## src/rtl/projectile_sprite_engine.sv

```systemverilog
// Player projectile engine: owns NUM_SHOTS slots, spawns them on fire,
// moves them up once per frame_tick, and renders the sprite for the current
// DrawX/DrawY through a fixed 2-stage pipeline (no stalls).
// Slot priority: a fire into a free slot wins, then kill, then the frame move.
module projectile_sprite_engine #(
   parameter int NUM_SHOTS  = 2,
   parameter int SPR_W      = 3,
   parameter int SPR_H      = 8,
   parameter int NUM_FRAMES = 2,
   parameter int ANIM_DIV   = 4,
   parameter int SPEED      = 4
) (
   input  logic                 Clk,
   input  logic                 Reset,
   input  logic                 frame_tick,
   input  logic                 fire,
   input  logic [9:0]           fire_x,
   input  logic [9:0]           fire_y,
   output logic                 fire_ack,
   input  logic [NUM_SHOTS-1:0] kill,
   output logic [NUM_SHOTS-1:0] shots_active,
   input  logic [9:0]           DrawX,
   input  logic [9:0]           DrawY,
   input  logic                 pix_valid_in,
   output logic                 pix_valid_out,
   output logic                 sprite_on,
   output logic [7:0]           SpriteR,
   output logic [7:0]           SpriteG,
   output logic [7:0]           SpriteB
);

   localparam int IW  = (NUM_SHOTS > 1) ? $clog2(NUM_SHOTS) : 1;
   localparam int AW  = (ANIM_DIV > 1)  ? $clog2(ANIM_DIV)  : 1;
   localparam int DXW = (SPR_W > 1)     ? $clog2(SPR_W)     : 1;
   localparam int DYW = (SPR_H > 1)     ? $clog2(SPR_H)     : 1;

   // Pattern ROM: row packed as {dx0, dx1, dx2}, 2 bits each.
   // Pattern 1 differs from pattern 0 only in the two top rows (tip flicker).
   function automatic logic [1:0] rom_idx(input logic pat,
                                          input logic [DYW-1:0] r,
                                          input logic [DXW-1:0] c);
      logic [5:0] row;
      row = 6'b00_11_00;
      case (int'(r))
         0, 1:    row = pat ? 6'b00_10_00 : 6'b00_01_00;
         2:       row = 6'b01_01_01;
         3:       row = 6'b01_10_01;
         default: row = 6'b00_11_00;
      endcase
      case (int'(c))
         0:       rom_idx = row[5:4];
         1:       rom_idx = row[3:2];
         2:       rom_idx = row[1:0];
         default: rom_idx = 2'b00;
      endcase
   endfunction

   logic [NUM_SHOTS-1:0] active;
   logic [9:0]           x [NUM_SHOTS];
   logic [9:0]           y [NUM_SHOTS];
   logic [AW-1:0]        anim_cnt;
   logic [1:0]           anim_frame;

   logic                 free_found;
   logic [IW-1:0]        free_idx;
   logic                 spawn;

   logic [9:0]           dx_all [NUM_SHOTS];
   logic [9:0]           dy_all [NUM_SHOTS];
   logic                 hit_c;
   logic [DXW-1:0]       dx_c;
   logic [DYW-1:0]       dy_c;

   logic                 s1_hit;
   logic [DXW-1:0]       s1_dx;
   logic [DYW-1:0]       s1_dy;
   logic                 s1_pat;
   logic                 s1_valid;
   logic [1:0]           s2_idx;

   assign shots_active = active;
   assign spawn        = fire && free_found;

   // Lowest-index inactive slot, from slot state at the start of the cycle.
   always_comb begin
      free_found = 1'b0;
      free_idx   = '0;
      for (int i = NUM_SHOTS - 1; i >= 0; i--) begin
         if (!active[i]) begin
            free_found = 1'b1;
            free_idx   = IW'(i);
         end
      end
   end

   // Slot state: spawn, kill, then upward move / leave-top on frame_tick.
   always_ff @(posedge Clk or posedge Reset) begin
      if (Reset) begin
         active   <= '0;
         fire_ack <= 1'b0;
         for (int i = 0; i < NUM_SHOTS; i++) begin
            x[i] <= '0;
            y[i] <= '0;
         end
      end else begin
         fire_ack <= spawn;
         for (int i = 0; i < NUM_SHOTS; i++) begin
            if (spawn && (free_idx == IW'(i))) begin
               active[i] <= 1'b1;
               x[i]      <= fire_x;
               y[i]      <= fire_y;
            end else if (kill[i]) begin
               active[i] <= 1'b0;
            end else if (frame_tick && active[i]) begin
               if (y[i] >= 10'(SPEED)) y[i] <= y[i] - 10'(SPEED);
               else                    active[i] <= 1'b0;
            end
         end
      end
   end

   // Animation: step anim_frame every ANIM_DIV frame ticks.
   always_ff @(posedge Clk or posedge Reset) begin
      if (Reset) begin
         anim_cnt   <= '0;
         anim_frame <= '0;
      end else if (frame_tick) begin
         if (anim_cnt == AW'(ANIM_DIV - 1)) begin
            anim_cnt   <= '0;
            anim_frame <= (anim_frame == 2'(NUM_FRAMES - 1)) ? 2'd0 : anim_frame + 2'd1;
         end else begin
            anim_cnt <= anim_cnt + AW'(1);
         end
      end
   end

   // Per-slot offsets of the current pixel (10-bit wrap, so left/above is huge).
   always_comb begin
      for (int i = 0; i < NUM_SHOTS; i++) begin
         dx_all[i] = DrawX - x[i];
         dy_all[i] = DrawY - y[i];
      end
   end

   // Hit search; scanning downward lets the lowest-index hit win.
   always_comb begin
      hit_c = 1'b0;
      dx_c  = '0;
      dy_c  = '0;
      for (int i = NUM_SHOTS - 1; i >= 0; i--) begin
         if (active[i] && (dx_all[i] < 10'(SPR_W)) && (dy_all[i] < 10'(SPR_H))) begin
            hit_c = 1'b1;
            dx_c  = dx_all[i][DXW-1:0];
            dy_c  = dy_all[i][DYW-1:0];
         end
      end
   end

   // Render stage 1: register hit, in-sprite offset, pattern and valid.
   always_ff @(posedge Clk or posedge Reset) begin
      if (Reset) begin
         s1_hit   <= 1'b0;
         s1_dx    <= '0;
         s1_dy    <= '0;
         s1_pat   <= 1'b0;
         s1_valid <= 1'b0;
      end else begin
         s1_hit   <= hit_c;
         s1_dx    <= dx_c;
         s1_dy    <= dy_c;
         s1_pat   <= anim_frame[0];
         s1_valid <= pix_valid_in;
      end
   end

   assign s2_idx = rom_idx(s1_pat, s1_dy, s1_dx);

   // Render stage 2: ROM/palette lookup; transparent or no hit renders black.
   always_ff @(posedge Clk or posedge Reset) begin
      if (Reset) begin
         pix_valid_out <= 1'b0;
         sprite_on     <= 1'b0;
         SpriteR       <= 8'h00;
         SpriteG       <= 8'h00;
         SpriteB       <= 8'h00;
      end else begin
         pix_valid_out <= s1_valid;
         sprite_on     <= s1_hit && (s2_idx != 2'd0);
         SpriteR       <= 8'h00;
         SpriteG       <= 8'h00;
         SpriteB       <= 8'h00;
         if (s1_hit) begin
            case (s2_idx)
               2'd1: SpriteR <= 8'hFF;
               2'd2: begin
                  SpriteR <= 8'hFF;
                  SpriteG <= 8'hFF;
                  SpriteB <= 8'hFF;
               end
               2'd3: begin
                  SpriteR <= 8'hDE;
                  SpriteG <= 8'hDE;
                  SpriteB <= 8'hDE;
               end
               default: ;
            endcase
         end
      end
   end

endmodule

```

## config.mk

```make
export PLATFORM = asap7
export DESIGN_NAME = projectile_sprite_engine
export DESIGN_NICKNAME = d
export VERILOG_FILES = /design/src/rtl/projectile_sprite_engine.sv
export SDC_FILE = /design/constraint.sdc
export NUM_CORES = 1
export LEC_CHECK = 0
export BUFFER_PORTS_ARGS = -buffer_cell BUFx4_ASAP7_75t_R
export CORE_ASPECT_RATIO = 1.1
export CORE_UTILIZATION = 45
export CORNER = TC
export DETAILED_ROUTE_END_ITERATION = 8
export PLACE_DENSITY_LB_ADDON = 0.2
export SLEW_MARGIN = 25
export SYNTH_ARGS = -nofsm -noshare
export SYNTH_HDL_FRONTEND = slang
export SYNTH_SLANG_ARGS = --single-unit
```

## constraint.sdc

```tcl
# times in ps, capacitances in fF
create_clock -name Clk -period 690 [get_ports Clk]
set_clock_uncertainty 5 [all_clocks]
set_input_delay 207 -clock Clk [delete_from_list [all_inputs] [get_ports Clk]]
set_output_delay 207 -clock Clk [all_outputs]
set_load 1 [all_outputs]
```

==> results.md, run 1 <==
Floorplanning:
- The die width is 13.7 um.
- The initial core utilization is between 40% and 50%.
- The number of rows created at floorplan is 47.
- The vertical die dimension is between 10 and 15 um.
- Pin placement for this block handled 76 I/O pins.
- The region available for standard cell placement spans around 150 um2.
- The full die area is between 200 and 250 um2.

Logic synthesis:
- The synthesized design spends more area on one cell type than any other, namely DFFASRHQNx1.
- The commonest cells after synthesis are 59 x DFFASRHQNx1, 46 x XNOR2x2, 39 x INVx1, 38 x BUFx2, 34 x NAND2x1.
- After synthesis, the netlist uses 41 different library cells.
- Counting every instance in the synthesized netlist gives just under 500.
- The share of the synthesized area in the top cell type is between 30% and 40%.
- By area the synthesized netlist is led by DFFASRHQNx1 33%, XNOR2x2 11%, XOR2x2 5.0%.
- The most instantiated library cell after synthesis is DFFASRHQNx1.
- The synthesized design contains slightly below 60 register bits.
- For this run, asynchronously set or reset flops after synthesis account for 100%.
- The synthesized area divided by synthesized cell count is 0.140 um2.
- In this run the cell area of the synthesized design comes to 67.7 um2.
- The part of the Yosys area used for sequential elements is 33.1%.
- The dominant synthesized flop cell is DFFASRHQNx1.
- The number of warnings printed during yosys synthesis is 1.

Global route:
- Entering global routing, the biggest net connects 38 pins.
- The first global-routing pass estimated 2.07 mm of wire.
- The aggregate global routing overflow is 0.
- The via count of the first global-routing pass is ~4400.
- For this run, the total global-route usage over all layers was measured as just under 8%.

Detailed routing:
- The per-cell routed wire length is about 1.9 um.
- For this block, the routed nets add up to roughly 1.3 mm of wire.
- The number of vias per cell is 6.73.
- After detailed routing, the number of remaining DRC violations is 0.
- The detail route stage leaves a number of antenna-violating nets equal to 0.
- The total via count after detailed routing is ~4600.
- The DRC violation total after the first TritonRoute iteration is around 120.
- The iteration count of the initial detailed-routing pass is 3.

Worst setup path:
- For the worst setup path, the data required time is approximately 740 ps.
- On the worst path, the slowest cell contributes a delay of ~54 ps.
- The critical register-to-register path endpoint is s1_dy[0]$_DFF_PP0_.
- The worst setup path is of the in2reg kind.
- The worst register-to-register path begins at y[10]$_DFFE_PP0P_.
- Traced cell by cell, the critical path runs through BUFx4 -> OR2x2 -> INVx1 -> FAx1 -> INVx1 -> FAx1 -> FAx1 -> INVx1 -> MAJx2 -> MAJx2 -> XNOR2x2 -> AND5x1 -> NAND2x1 -> OR5x1 -> BUFx3 -> AND4x1 -> OR3x1.
- The largest fanout on the critical path is 8.
- The critical path launch point type is an input pin.
- The worst endpoint data arrival time is 672 ps.
- On the critical path, the stage with the largest delay is an instance of OR5x1.
- The count of cells along the worst register-to-register path is 16.
- The type of destination of the critical path is a flop.
- Across all register-to-register paths, the minimum setup slack is between 150 and 200 ps.

Clocking:
- The number of hold buffers added after CTS is 0.
- The tree built by TritonCTS fans out to 59 sinks.
- The maximum clock insertion buffer count is 2.
- TritonCTS created 9 clock buffers.
- The clock insertion delay at the later pin of the skew report is ~64 ps.
- TritonCTS built the clock tree.
- The H-tree depth is 3.
- The clock-pin slew of the registers on the worst-case setup and hold paths is around 23 ps.
- The root buffer cell chosen for the clock tree is BUFx4.
- The buffers inserted during post-CTS setup optimization is 0.
- In this run, post-CTS repair resized a total of 0 instances.

STA:
- The worst pin sits at a relative slew slack of 62.4%.
- The smallest clock period supported by the final layout is computed as 621 ps.
- The number of hold-slack violations in the final timing report is 0.
- Derived from the worst setup path, the maximum achievable clock frequency is 1610 MHz.
- Setup repair after global routing left no endpoint under its margin.
- The final count of pins violating max slew is 0.
- Adding up every negative setup slack in the final design gives 0 ps.
- The total setup violations reported at the end of the flow is 0.
- The actual transition at the worst max-transition pin is roughly 120 ps.
- The final critical path takes up approximately nine tenths of the cycle.

Placed design:
- The HPWL after detailed placement is approximately 1.0 mm.
- During placement, the flow inserted port buffers numbering 75.
- After detailed placement, the design holds a cell count of roughly 670.
- The final weighted congestion in routability-driven placement is between 0.5 and 0.6.

Finish:
- The fraction of final layout cells with drive strength greater than 1 is around 45%.
- The post-layout instance count excluding filler cells is a little under 700.
- The net count of the finished layout is between 600 and 700.
- Compared with the post-synthesis result, the final layout area differs by 17.6%.
- 0 antenna diodes ended up in the layout.

Worst hold path:
- The hold path startpoint is s1_valid$_DFF_PP0_.
- The class of the worst hold path is reg2reg.
- The number of cells traversed by the worst hold path is 1.
- For hold timing, the worst endpoint is pix_valid_out$_DFF_PP0_.

Job:
- The number of max-cap violations is 0.

Power and ir drop:
- The standby leakage power is just under 60 nW.
- The maximum resistive drop on vdd is 0.00148 V.
- Power spread over the standard cell area amounts to between 6000 and 7000 mW/mm2.

Run status:
- The flow ran to the end, and the final reports show no timing, DRC or antenna violations.
==> critical path, delay by kind of cell <==
family | cells | cell delay [ps]
adder cells (fa/ha/maj) | 5 | 149
buffers and inverters | 5 | 105
AND/OR/NAND/NOR | 6 | 180
XOR/XNOR | 1 | 29
==> layout by cell type, fill, tap and decap left out, types with 24 or more instances in the layout <==
master,netlist,layout
AO21x1,29,29
INVx1,39,38
BUFx4,0,84
NAND2x1,34,34
DFFASRHQNx1,59,59
TIEHIx1,1,59
XNOR2x2,46,46
OA21x2,29,29
AND3x1,28,28
AND2x2,24,24
==> layout make-up <==
type / instances / area, um2
Clock buffer: 12 / 1.50
Fill cell: 806 / 68.5
Tap cell: 94 / 2.74
Tie cell: 59 / 2.58
Sequential cell: 59 / 22.4
Timing Repair Buffer: 81 / 8.30
Clock inverter: 4 / 0.365
Multi-Input combinational cell: 341 / 40.0
Inverter: 39 / 1.72
==> sequential cells by signal (all words and copies together) (netlist names) <==
name,cells
anim_cnt,2
s1_dy,3
s1_hit,1
shots_active,2
y,20
s1_pat,1
s1_dx,2
SpriteB,2
SpriteR,2
fire_ack,1
x,20
pix_valid_out,1
s1_valid,1
anim_frame,1
==> how the worst max path moves through the flow <==
stage	start	endpoint	slack, ps
6_report	DrawY[0]	s1_dy[0]$_DFF_PP0_	69
5_1_grt	DrawY[0]	s1_dy[0]$_DFF_PP0_	56
4_1_cts	DrawY[0]	s1_dy[0]$_DFF_PP0_	71
3_5_place_dp	DrawY[0]	s1_dy[0]$_DFF_PP0_	3
3_3_place_gp	DrawY[0]	s1_dy[0]$_DFF_PP0_	9
2_1_floorplan	DrawY[0]	s1_dy[0]$_DFF_PP0_	59
==> kinds of logic after synthesis <==
kind of cell | share of synthesized area [%]
flops | 33.1
simple gates | 19.7
xor+xnor | 16.1
fa+ha+maj | 6.10
buf+inv | 7.78
compound gates | 17.2
other cells | 0.0647
==> where the power goes <==
part           internal [W]  switching (W)  total [W]
clock network     0.0000432      0.0000405  0.0000837
registers          0.000127      0.0000460   0.000173
logic              0.000172       0.000107   0.000279
total              0.000342       0.000193   0.000536
==> routing by layer <==
metal	routed length (um)	up-vias	GRT usage [%]
M7	0	-	0
M6	0	0	0
M5	57	0	3.40
M4	88	56	2.15
M3	653	223	16.2
M2	489	2598	16.9
M1	-	1758	-
==> through the flow <==
stage | setup slack [ps] | hold WS, ps | util (%) | power [W] | area (um2)
5_1_grt | 56.3 | 43.0 | 53.7 | 0.000556 | 79.5
3_5_place_dp | 3.44 | 42.3 | 52.3 | 0.000453 | 77.4
2_1_floorplan | 58.7 | 41.6 | - | 0.000421 | 70.2
6_report | 69.3 | 41.3 | 53.7 | 0.000536 | 79.5
4_1_cts | 70.5 | 41.6 | 53.5 | 0.000537 | 79.3
3_3_place_gp | 9.13 | 41.8 | 52.3 | 0.000450 | 77.4
(Power assumes the default switching activity.)
==> inputs of run 2 (changes only) <==
- clock period: 690 -> 790 ps (I/O delays scaled with it)
==> run 2 against run 1 <==
  * Critical path depth unchanged
  * Worst setup slack improved by 54 ps
  * Total power fell by 14%
  * Critical path type unchanged
  * Sequential share of layout area rose by 0.11 points
  * Design area down 0.40%
  * Critical endpoint unchanged
==> results.md, run 2 (same netlist as run 1, synthesis figures left out) <==
Run status:
- Result of the run: completed (unchanged).

Worst setup path:
- The worst endpoint data arrival time was 718 ps (was 672 ps).
- The type of destination of the critical path is a flop (unchanged).
- The critical register-to-register path endpoint is s1_dy[0]$_DFF_PP0_ (unchanged).
- The worst flop-to-flop path startpoint is y[10]$_DFFE_PP0P_ (unchanged).
- The critical path buffer and inverter count is 5 (unchanged).
- Ordered cell list for the critical path: BUFx4 -> OR2x2 -> INVx1 -> FAx1 -> INVx1 -> FAx1 -> FAx1 -> INVx1 -> MAJx2 -> MAJx2 -> XNOR2x2 -> AND5x1 -> NAND2x1 -> OR5x1 -> BUFx3 -> AND4x1 -> OR3x1 (unchanged).
- The kind of critical path is in2reg (unchanged).
- The cell family contributing the most delay on the critical path is simple AND/OR/NAND/NOR gates (unchanged).
- The critical path launch point type is an input pin (unchanged).
- The critical path startpoint is DrawY[0] (unchanged).
- The maximum single-stage delay on the critical path is 63 ps (was 54 ps).
- The largest fanout on the critical path is 8 (unchanged).
- The required time at the endpoint of the critical path came to 841 ps (was 741 ps).
- The count of cells along the worst register-to-register path is 16 (unchanged).
- The setup slack of the worst register-to-register path is 246 ps (was 161 ps).
- The critical path's slowest cell is OR5x1 (unchanged).

STA:
- The total setup violations reported at the end of the flow is 0 (unchanged).
- The actual transition at the worst max-transition pin was 184 ps (was 120 ps).
- RSZ-0062 raised after global routing: no (unchanged).
- The final count of pins violating max slew is 0 (unchanged).
- The setup total negative slack came to 0 ps (unchanged).
- The number of hold-slack violations in the final timing report is 0 (unchanged).
- The maximum achievable frequency is 1500 MHz.
- Subtracting the final worst setup slack from the clock period gives 667 ps.
- The final clock period utilization by the worst path is about 84%.
- The worst slew margin relative to its limit was 42.6% (was 62.4%).

Worst hold path:
- The sink of the worst hold path is pix_valid_out$_DFF_PP0_ (unchanged).
- The hold path startpoint is s1_valid$_DFF_PP0_ (unchanged).
- The class of the worst hold path was reg2reg (unchanged).
- The number of cells traversed by the worst hold path is 1 (unchanged).

Floorplanning:
- The number of rows created at floorplan came to 47 (unchanged).
- The full die area is 203 um2 (unchanged).
- The die width is 13.7 um (unchanged).
- The initial core utilization is 45.7% (unchanged).
- The number of top-level design ports is 76 (unchanged).
- The vertical die dimension is 14.9 um (unchanged).
- The total core area is 148 um2 (unchanged).

Detailed routing:
- The total via count after detailed routing is 4596 (was 4635).
- The DRC violation total after the first TritonRoute iteration was 114 (was 123).
- The routed length on M3 was 635 um (was 653 um).
- The iteration count of the initial detailed-routing pass is 3 (unchanged).
- The wire length on M4 was 95 um (was 88 um).
- The per-cell routed wire length came to 1.87 um (about the same).
- The remaining antenna violation count after routing is 0 (unchanged).
- The number of vias per cell is 6.69 (was 6.73).
- The total detailed-routing wirelength was 1.29 mm (about the same).
- The routed length on M2 is 502 um (was 489 um).
- The number of remaining DRC errors was 0 (unchanged).
- The highest signal layer in the routed design was M5 (unchanged).

Finish:
- Commonest cells after routing, fill and taps aside: 84 x BUFx4, 59 x DFFASRHQNx1, 59 x TIEHIx1 (unchanged).
- Largest registers: x: 20 flops, y: 20 flops, s1_dy: 3 flops (unchanged).
- The area used by multi-input combinational logic is 40.0 um2 (unchanged).
- The number of nets in the final layout came to 643 (was 645).
- The number of antenna diodes is 0 (unchanged).
- The fraction of final layout cells with drive strength greater than 1 is 44.7% (was 44.9%).
- The layout filler cell count came to 799 (was 806).
- The final cell area excluding filler cells was 79.2 um2 (was 79.5 um2).
- The most frequent standard cell in the layout excluding fill and tap cells is BUFx4 (unchanged).
- The area added between synthesis and finish came to 17.1% (was 17.6%).
- The flip-flop and latch area was 22.4 um2 (unchanged).

Clocking:
- The TritonCTS clock tree is done (unchanged).
- The CTS root buffer is BUFx4 (unchanged).
- The H-tree depth is 3 (unchanged).
- The clock insertion delay at the later pin of the skew report is 63 ps (was 64 ps).
- The buffers inserted during post-CTS setup optimization came to 0 (unchanged).
- The maximum clock insertion buffer count is 2 (unchanged).
- The clock-pin slew of the registers on the worst-case setup and hold paths is 22 ps (was 23 ps).
- The number of gates resized after CTS came to 0 (unchanged).
- The clock buffer count from CTS was 9 (unchanged).
- The count of clock tree sinks was 59 (unchanged).
- The number of hold buffers added after CTS is 0 (unchanged).

Global route:
- The all-layer global routing usage is 8.01% (was 7.91%).
- The global-route wire length before repair is 2.10 mm (was 2.07 mm).
- The via count of the first global-routing pass came to 4421 (was 4374).
- The aggregate global routing overflow came to 0 (unchanged).
- The maximum number of pins on one net before global-route repair is 60 (was 38).

Placed design:
- The number of buffer cells added on primary ports is 75 (unchanged).
- The instance area at placement is 77.2 um2 (was 77.4 um2).
- The HPWL after detailed placement is 1.00 mm (was 1.02 mm).
- The final weighted congestion in routability-driven placement is 0.541 (was 0.542).

Power and ir drop:
- The maximum resistive drop on vdd came to 0.00129 V (was 0.00148 V).
- The standby leakage power is 57.6 nW (was 58.2 nW).
- The internal power came to 0.000293 W (was 0.000342 W).
- The switching fraction of total power is 36.6% (was 36.1%).
- The sequential share of power is 32.7% (was 32.3%).
- The clock network power share is 14.6% (was 15.6%).
- The switching power total is 0.000169 W (was 0.000193 W).
- The share of power burned in combinational logic is 52.7% (was 52.0%).
- The power density normalized to cell area came to 5840 mW/mm2 (was 6740 mW/mm2).

Job:
- The number of max-cap violations is 0 (unchanged).
==> run 2: through the flow <==
| step | hold WS, ps | std cells | utilization (%) | setup WS [ps] | total power, W |
|---|---|---|---|---|---|
| 2_1_floorplan | 41.6 | 542 | - | 129 | 0.000368 |
| 3_3_place_gp | 41.8 | 669 | 52.2 | 64.7 | 0.000393 |
| 3_5_place_dp | 42.3 | 669 | 52.2 | 59.2 | 0.000396 |
| 4_1_cts | 41.7 | 685 | 53.3 | 127 | 0.000464 |
| 5_1_grt | 44.7 | 687 | 53.5 | 111 | 0.000481 |
| 6_report | 41.3 | 687 | 53.5 | 123 | 0.000462 |
==> run 2: worst max path at each step <==
stage,endpoint,slack [ps],depth (start not counted)
global route,s1_dy[0]$_DFF_PP0_,111,17
detailed placement,s1_dy[0]$_DFF_PP0_,59,17
CTS,s1_dy[0]$_DFF_PP0_,127,17
floorplan,s1_dy[0]$_DFF_PP0_,129,16
finish,s1_dy[0]$_DFF_PP0_,123,17
global placement,s1_dy[0]$_DFF_PP0_,65,17
==> run 2: layer usage <==
layer	track usage [%]	vias to the layer above
M1	-	1754
M2	17.9	2558
M3	15.6	233
M4	2.73	51
M5	2.94	0
M6	0	0
M7	0	-
==> run 2: worst register-to-register path, stage delays in order (launching register included) <==
cell         delay (ps)
DFFASRHQNx1          72
OR2x2                32
INVx1                14
FAx1                 18
INVx1                17
FAx1                 30
FAx1                 42
INVx1                18
MAJx2                32
MAJx2                29
XNOR2x2              29
AND5x1               41
NAND2x1               9
OR5x1                63
BUFx3                37
AND4x1               23
OR3x1                28
==> run 2: layout make-up <==
cell class | instances | area share [%]
multi-input combinational | 341 | 50.5
sequential | 59 | 28.2
timing repair buffer | 79 | 10.3
tap | 94 | 3.46
tie | 59 | 3.26
inverter | 39 | 2.19
clock buffer | 11 | 1.60
clock inverter | 5 | 0.552
==> run 2: power groups by stage <==
| stage | clock, W | sequential [W] | combinational [W] |
|---|---|---|---|
| 6_report | 0.0000674 | 0.000151 | 0.000244 |
| 5_1_grt | 0.0000720 | 0.000154 | 0.000255 |
| 4_1_cts | 0.0000691 | 0.000151 | 0.000244 |
| 3_5_place_dp | 0 | 0.000153 | 0.000242 |
| 3_3_place_gp | 0 | 0.000153 | 0.000240 |
| 2_1_floorplan | 0 | 0.000142 | 0.000226 |
==> inputs of run 3 (changes only) <==
- clock period: 790 -> 535 ps (I/O delays scaled with it)
==> run 3 against run 2 <==
  * The flow now finishes with violations (negative setup slack)
  * Die area is the same
  * Sequential cell count is the same
  * Via count grew 1.9%
  * Clock power grew 51%
  * Design area grew 4.0%
  * Global-route usage grew 0.081 points
  * Combinational power grew 56%
  * Count of clock-buffer cells in the layout shrank 1
  * Critical path depth shrank 1
  * Register-to-register slack lost 220 ps
  * Hold slack is essentially flat
  * First-iteration DRC count shrank 17%
  * Critical path type unchanged
==> results.md, run 3 (same netlist as run 1, synthesis figures left out) <==
Worst hold path:
- The class of the worst hold path is reg2reg (unchanged).

Worst setup path:
- The kind of critical path is in2reg (unchanged).
- The critical path launch point type was an input pin (unchanged).
- The required time at the endpoint of the critical path is 587 ps (was 841 ps).
- The largest fanout on the critical path was 5 (was 8).
- Ordered cell list for the critical path: BUFx12f -> OR2x6 -> INVx4 -> FAx1 -> INVx1 -> FAx1 -> FAx1 -> XNOR2x2 -> XNOR2x2 -> AND4x1 -> AND5x2 -> NAND2x1 -> OR5x1 -> BUFx6f -> AND4x1 -> OR3x1 (was BUFx4 -> OR2x2 -> INVx1 -> FAx1 -> INVx1 -> FAx1 -> FAx1 -> INVx1 -> MAJx2 -> MAJx2 -> XNOR2x2 -> AND5x1 -> NAND2x1 -> OR5x1 -> BUFx3 -> AND4x1 -> OR3x1).
- The maximum single-stage delay on the critical path is 51 ps (was 63 ps).
- The most repeated library cell on the critical path is FAx1.
- The worst endpoint data arrival time is 589 ps (was 718 ps).
- The cell family contributing the most delay on the critical path was simple AND/OR/NAND/NOR gates (unchanged).
- The critical path's slowest cell is OR5x1 (unchanged).
- The type of destination of the critical path is a flop (unchanged).
- The critical path buffer and inverter count is 4 (was 5).

STA:
- The worst slew margin relative to its limit is 63.1% (was 42.6%).
- RSZ-0062 raised after global routing: yes (was no).
- The worst path uses 100% of the clock period.
- The actual transition at the worst max-transition pin was 118 ps (was 184 ps).
- The maximum achievable frequency is between 1500 and 2000 MHz.
- The total setup violations reported at the end of the flow was 1 (was 0).
- The final count of pins violating max slew came to 0 (unchanged).
- The setup total negative slack came to -1.75 ps (was 0 ps).
- The post-route worst setup slack is -1.75 ps (was 123 ps).
- The worst path in the final design needs a cycle of 537 ps, including I/O delays and setup.
- The number of hold-slack violations in the final timing report was 0 (unchanged).

Clocking:
- The CTS root buffer is BUFx4 (unchanged).
- The TritonCTS clock tree is done (unchanged).
- The clock insertion delay at the later pin of the skew report is 64 ps (was 63 ps).
- The clock-pin slew of the registers on the worst-case setup and hold paths is 24 ps (was 22 ps).
- The H-tree depth is 3 (unchanged).
- The count of clock tree sinks is 59 (unchanged).
- The clock buffer count from CTS was 9 (unchanged).
- The number of hold buffers added after CTS is 0 (unchanged).
- The maximum clock insertion buffer count came to 2 (unchanged).

Power and ir drop:
- The maximum resistive drop on vdd is 0.00199 V (was 0.00129 V).
- The standby leakage power came to 61.9 nW (was 57.6 nW).
- The power density normalized to cell area is 8570 mW/mm2 (was 5840 mW/mm2).

Detailed routing:
- The total detailed-routing wirelength is 1.32 mm (was 1.29 mm).
- The routed length on M2 is 502 um (unchanged).
- The routed length on M3 was 671 um (was 635 um).
- The total via count after detailed routing was 4684 (was 4596).
- The number of vias per cell is 6.60 (was 6.69).
- The iteration count of the initial detailed-routing pass came to 3 (unchanged).
- The remaining antenna violation count after routing is 0 (unchanged).
- The DRC violation total after the first TritonRoute iteration was 95 (was 114).
- The wire length on M4 was 93 um (was 95 um).
- The per-cell routed wire length was 1.86 um (was 1.87 um).
- The highest signal layer in the routed design is M5 (unchanged).
- The number of remaining DRC errors was 0 (unchanged).

Global route:
- The via count of the first global-routing pass is 4423 (was 4421).
- The aggregate global routing overflow was 0 (unchanged).
- The maximum number of pins on one net before global-route repair is 25 (was 60).
- The global-route wire length before repair was 2.11 mm (was 2.10 mm).
- The all-layer global routing usage came to 8.09% (was 8.01%).

Floorplanning:
- The full die area is 203 um2 (unchanged).
- The number of top-level design ports is 76 (unchanged).
- The vertical die dimension is 14.9 um (unchanged).
- The initial core utilization is 45.7% (unchanged).
- The die width is 13.7 um (unchanged).
- The total core area is 148 um2 (unchanged).
- The number of rows created at floorplan is 47 (unchanged).

Finish:
- Largest registers: x: 20 flops, y: 20 flops, s1_dy: 3 flops (unchanged).
- The fraction of final layout cells with drive strength greater than 1 is 47.7% (was 44.7%).
- Commonest cells after routing, fill and taps aside: 83 x BUFx4, 59 x DFFASRHQNx1, 59 x TIEHIx1 (was 84 x BUFx4, 59 x DFFASRHQNx1, 59 x TIEHIx1).
- The area added between synthesis and finish is 21.7% (was 17.1%).
- The number of antenna diodes is 0 (unchanged).
- The final cell area excluding filler cells is 82.4 um2 (was 79.2 um2).
- The number of nets in the final layout came to 666 (was 643).
- The most frequent standard cell in the layout excluding fill and tap cells is BUFx4 (unchanged).

Run status:
- The final reports fail on negative setup slack.
- Result of the run: complete, but fails checks (was completed).

Job:
- The number of max-cap violations was 0 (unchanged).

Placed design:
- The final weighted congestion in routability-driven placement is 0.528 (was 0.541).
- The HPWL after detailed placement is 1.06 mm (was 1.00 mm).
- The instance area at placement is 79.6 um2 (was 77.2 um2).
- The number of buffer cells added on primary ports is 75 (unchanged).
==> run 3: what timing repair did <==
action / CTS / global route
cloned: 0 / 1
endpoints found under the setup margin: 5 / 5
resized for setup: 7 / 3
pin swaps: 16 / 6
setup buffers: 2 / 2
==> run 3: metrics by stage <==
stage,setup WS (ps),hold slack [ps],cells,total power (W),util [%]
3_3_place_gp,-83.8,41.7,687,0.000594,53.4
6_report,-1.75,41.4,710,0.000706,55.6
4_1_cts,-3.38,41.6,707,0.000707,55.3
3_5_place_dp,-88.0,42.3,689,0.000599,53.8
2_1_floorplan,-41.4,41.6,542,0.000544,-
5_1_grt,-7.61,43.3,710,0.000732,55.6
==> run 3: cell type report <==
cell class / instances / area (um2)
clock buffers: 10 / 1.12
tie cells: 59 / 2.58
multi-input cells: 341 / 40.5
repair buffers: 102 / 10.7
inverters: 39 / 1.78
fillers: 819 / 65.7
clock inverters: 6 / 0.583
well taps: 94 / 2.74
flip-flops and latches: 59 / 22.4
==> run 3: path summary, 6_finish.rpt <==
path | startpoint | slack (ps) | cells past startpoint | to
min in group asynchronous | Reset | 109 | 2 | anim_cnt[0]$_DFFE_PP0P_
hold / removal | s1_valid$_DFF_PP0_ | 41 | 1 | pix_valid_out$_DFF_PP0_
setup reg to reg | y[10]$_DFFE_PP0P_ | 24 | 15 | s1_dy[0]$_DFF_PP0_
hold reg to reg | s1_valid$_DFF_PP0_ | 41 | 1 | pix_valid_out$_DFF_PP0_
setup / recovery | DrawY[0] | -2 | 16 | s1_dy[0]$_DFF_PP0_
max in group asynchronous | Reset | 345 | 3 | x[3]$_DFFE_PP0P_
==> run 3: metal layers <==
| metal | global-route usage (%) | up-vias |
|---|---|---|
| M1 | - | 1800 |
| M2 | 17.5 | 2609 |
| M3 | 16.5 | 223 |
| M4 | 2.13 | 52 |
| M5 | 3.34 | 0 |
| M6 | 0 | 0 |
| M7 | 0 | - |
==> run 3: power by group <==
part           internal, W  total (W)  switching (W)  leakage, nW
Clock            0.0000444   0.000102      0.0000575         2.10
Sequential        0.000164   0.000225      0.0000605         10.3
Combinational     0.000235   0.000380       0.000144         49.5
Total             0.000444   0.000706       0.000262         61.9
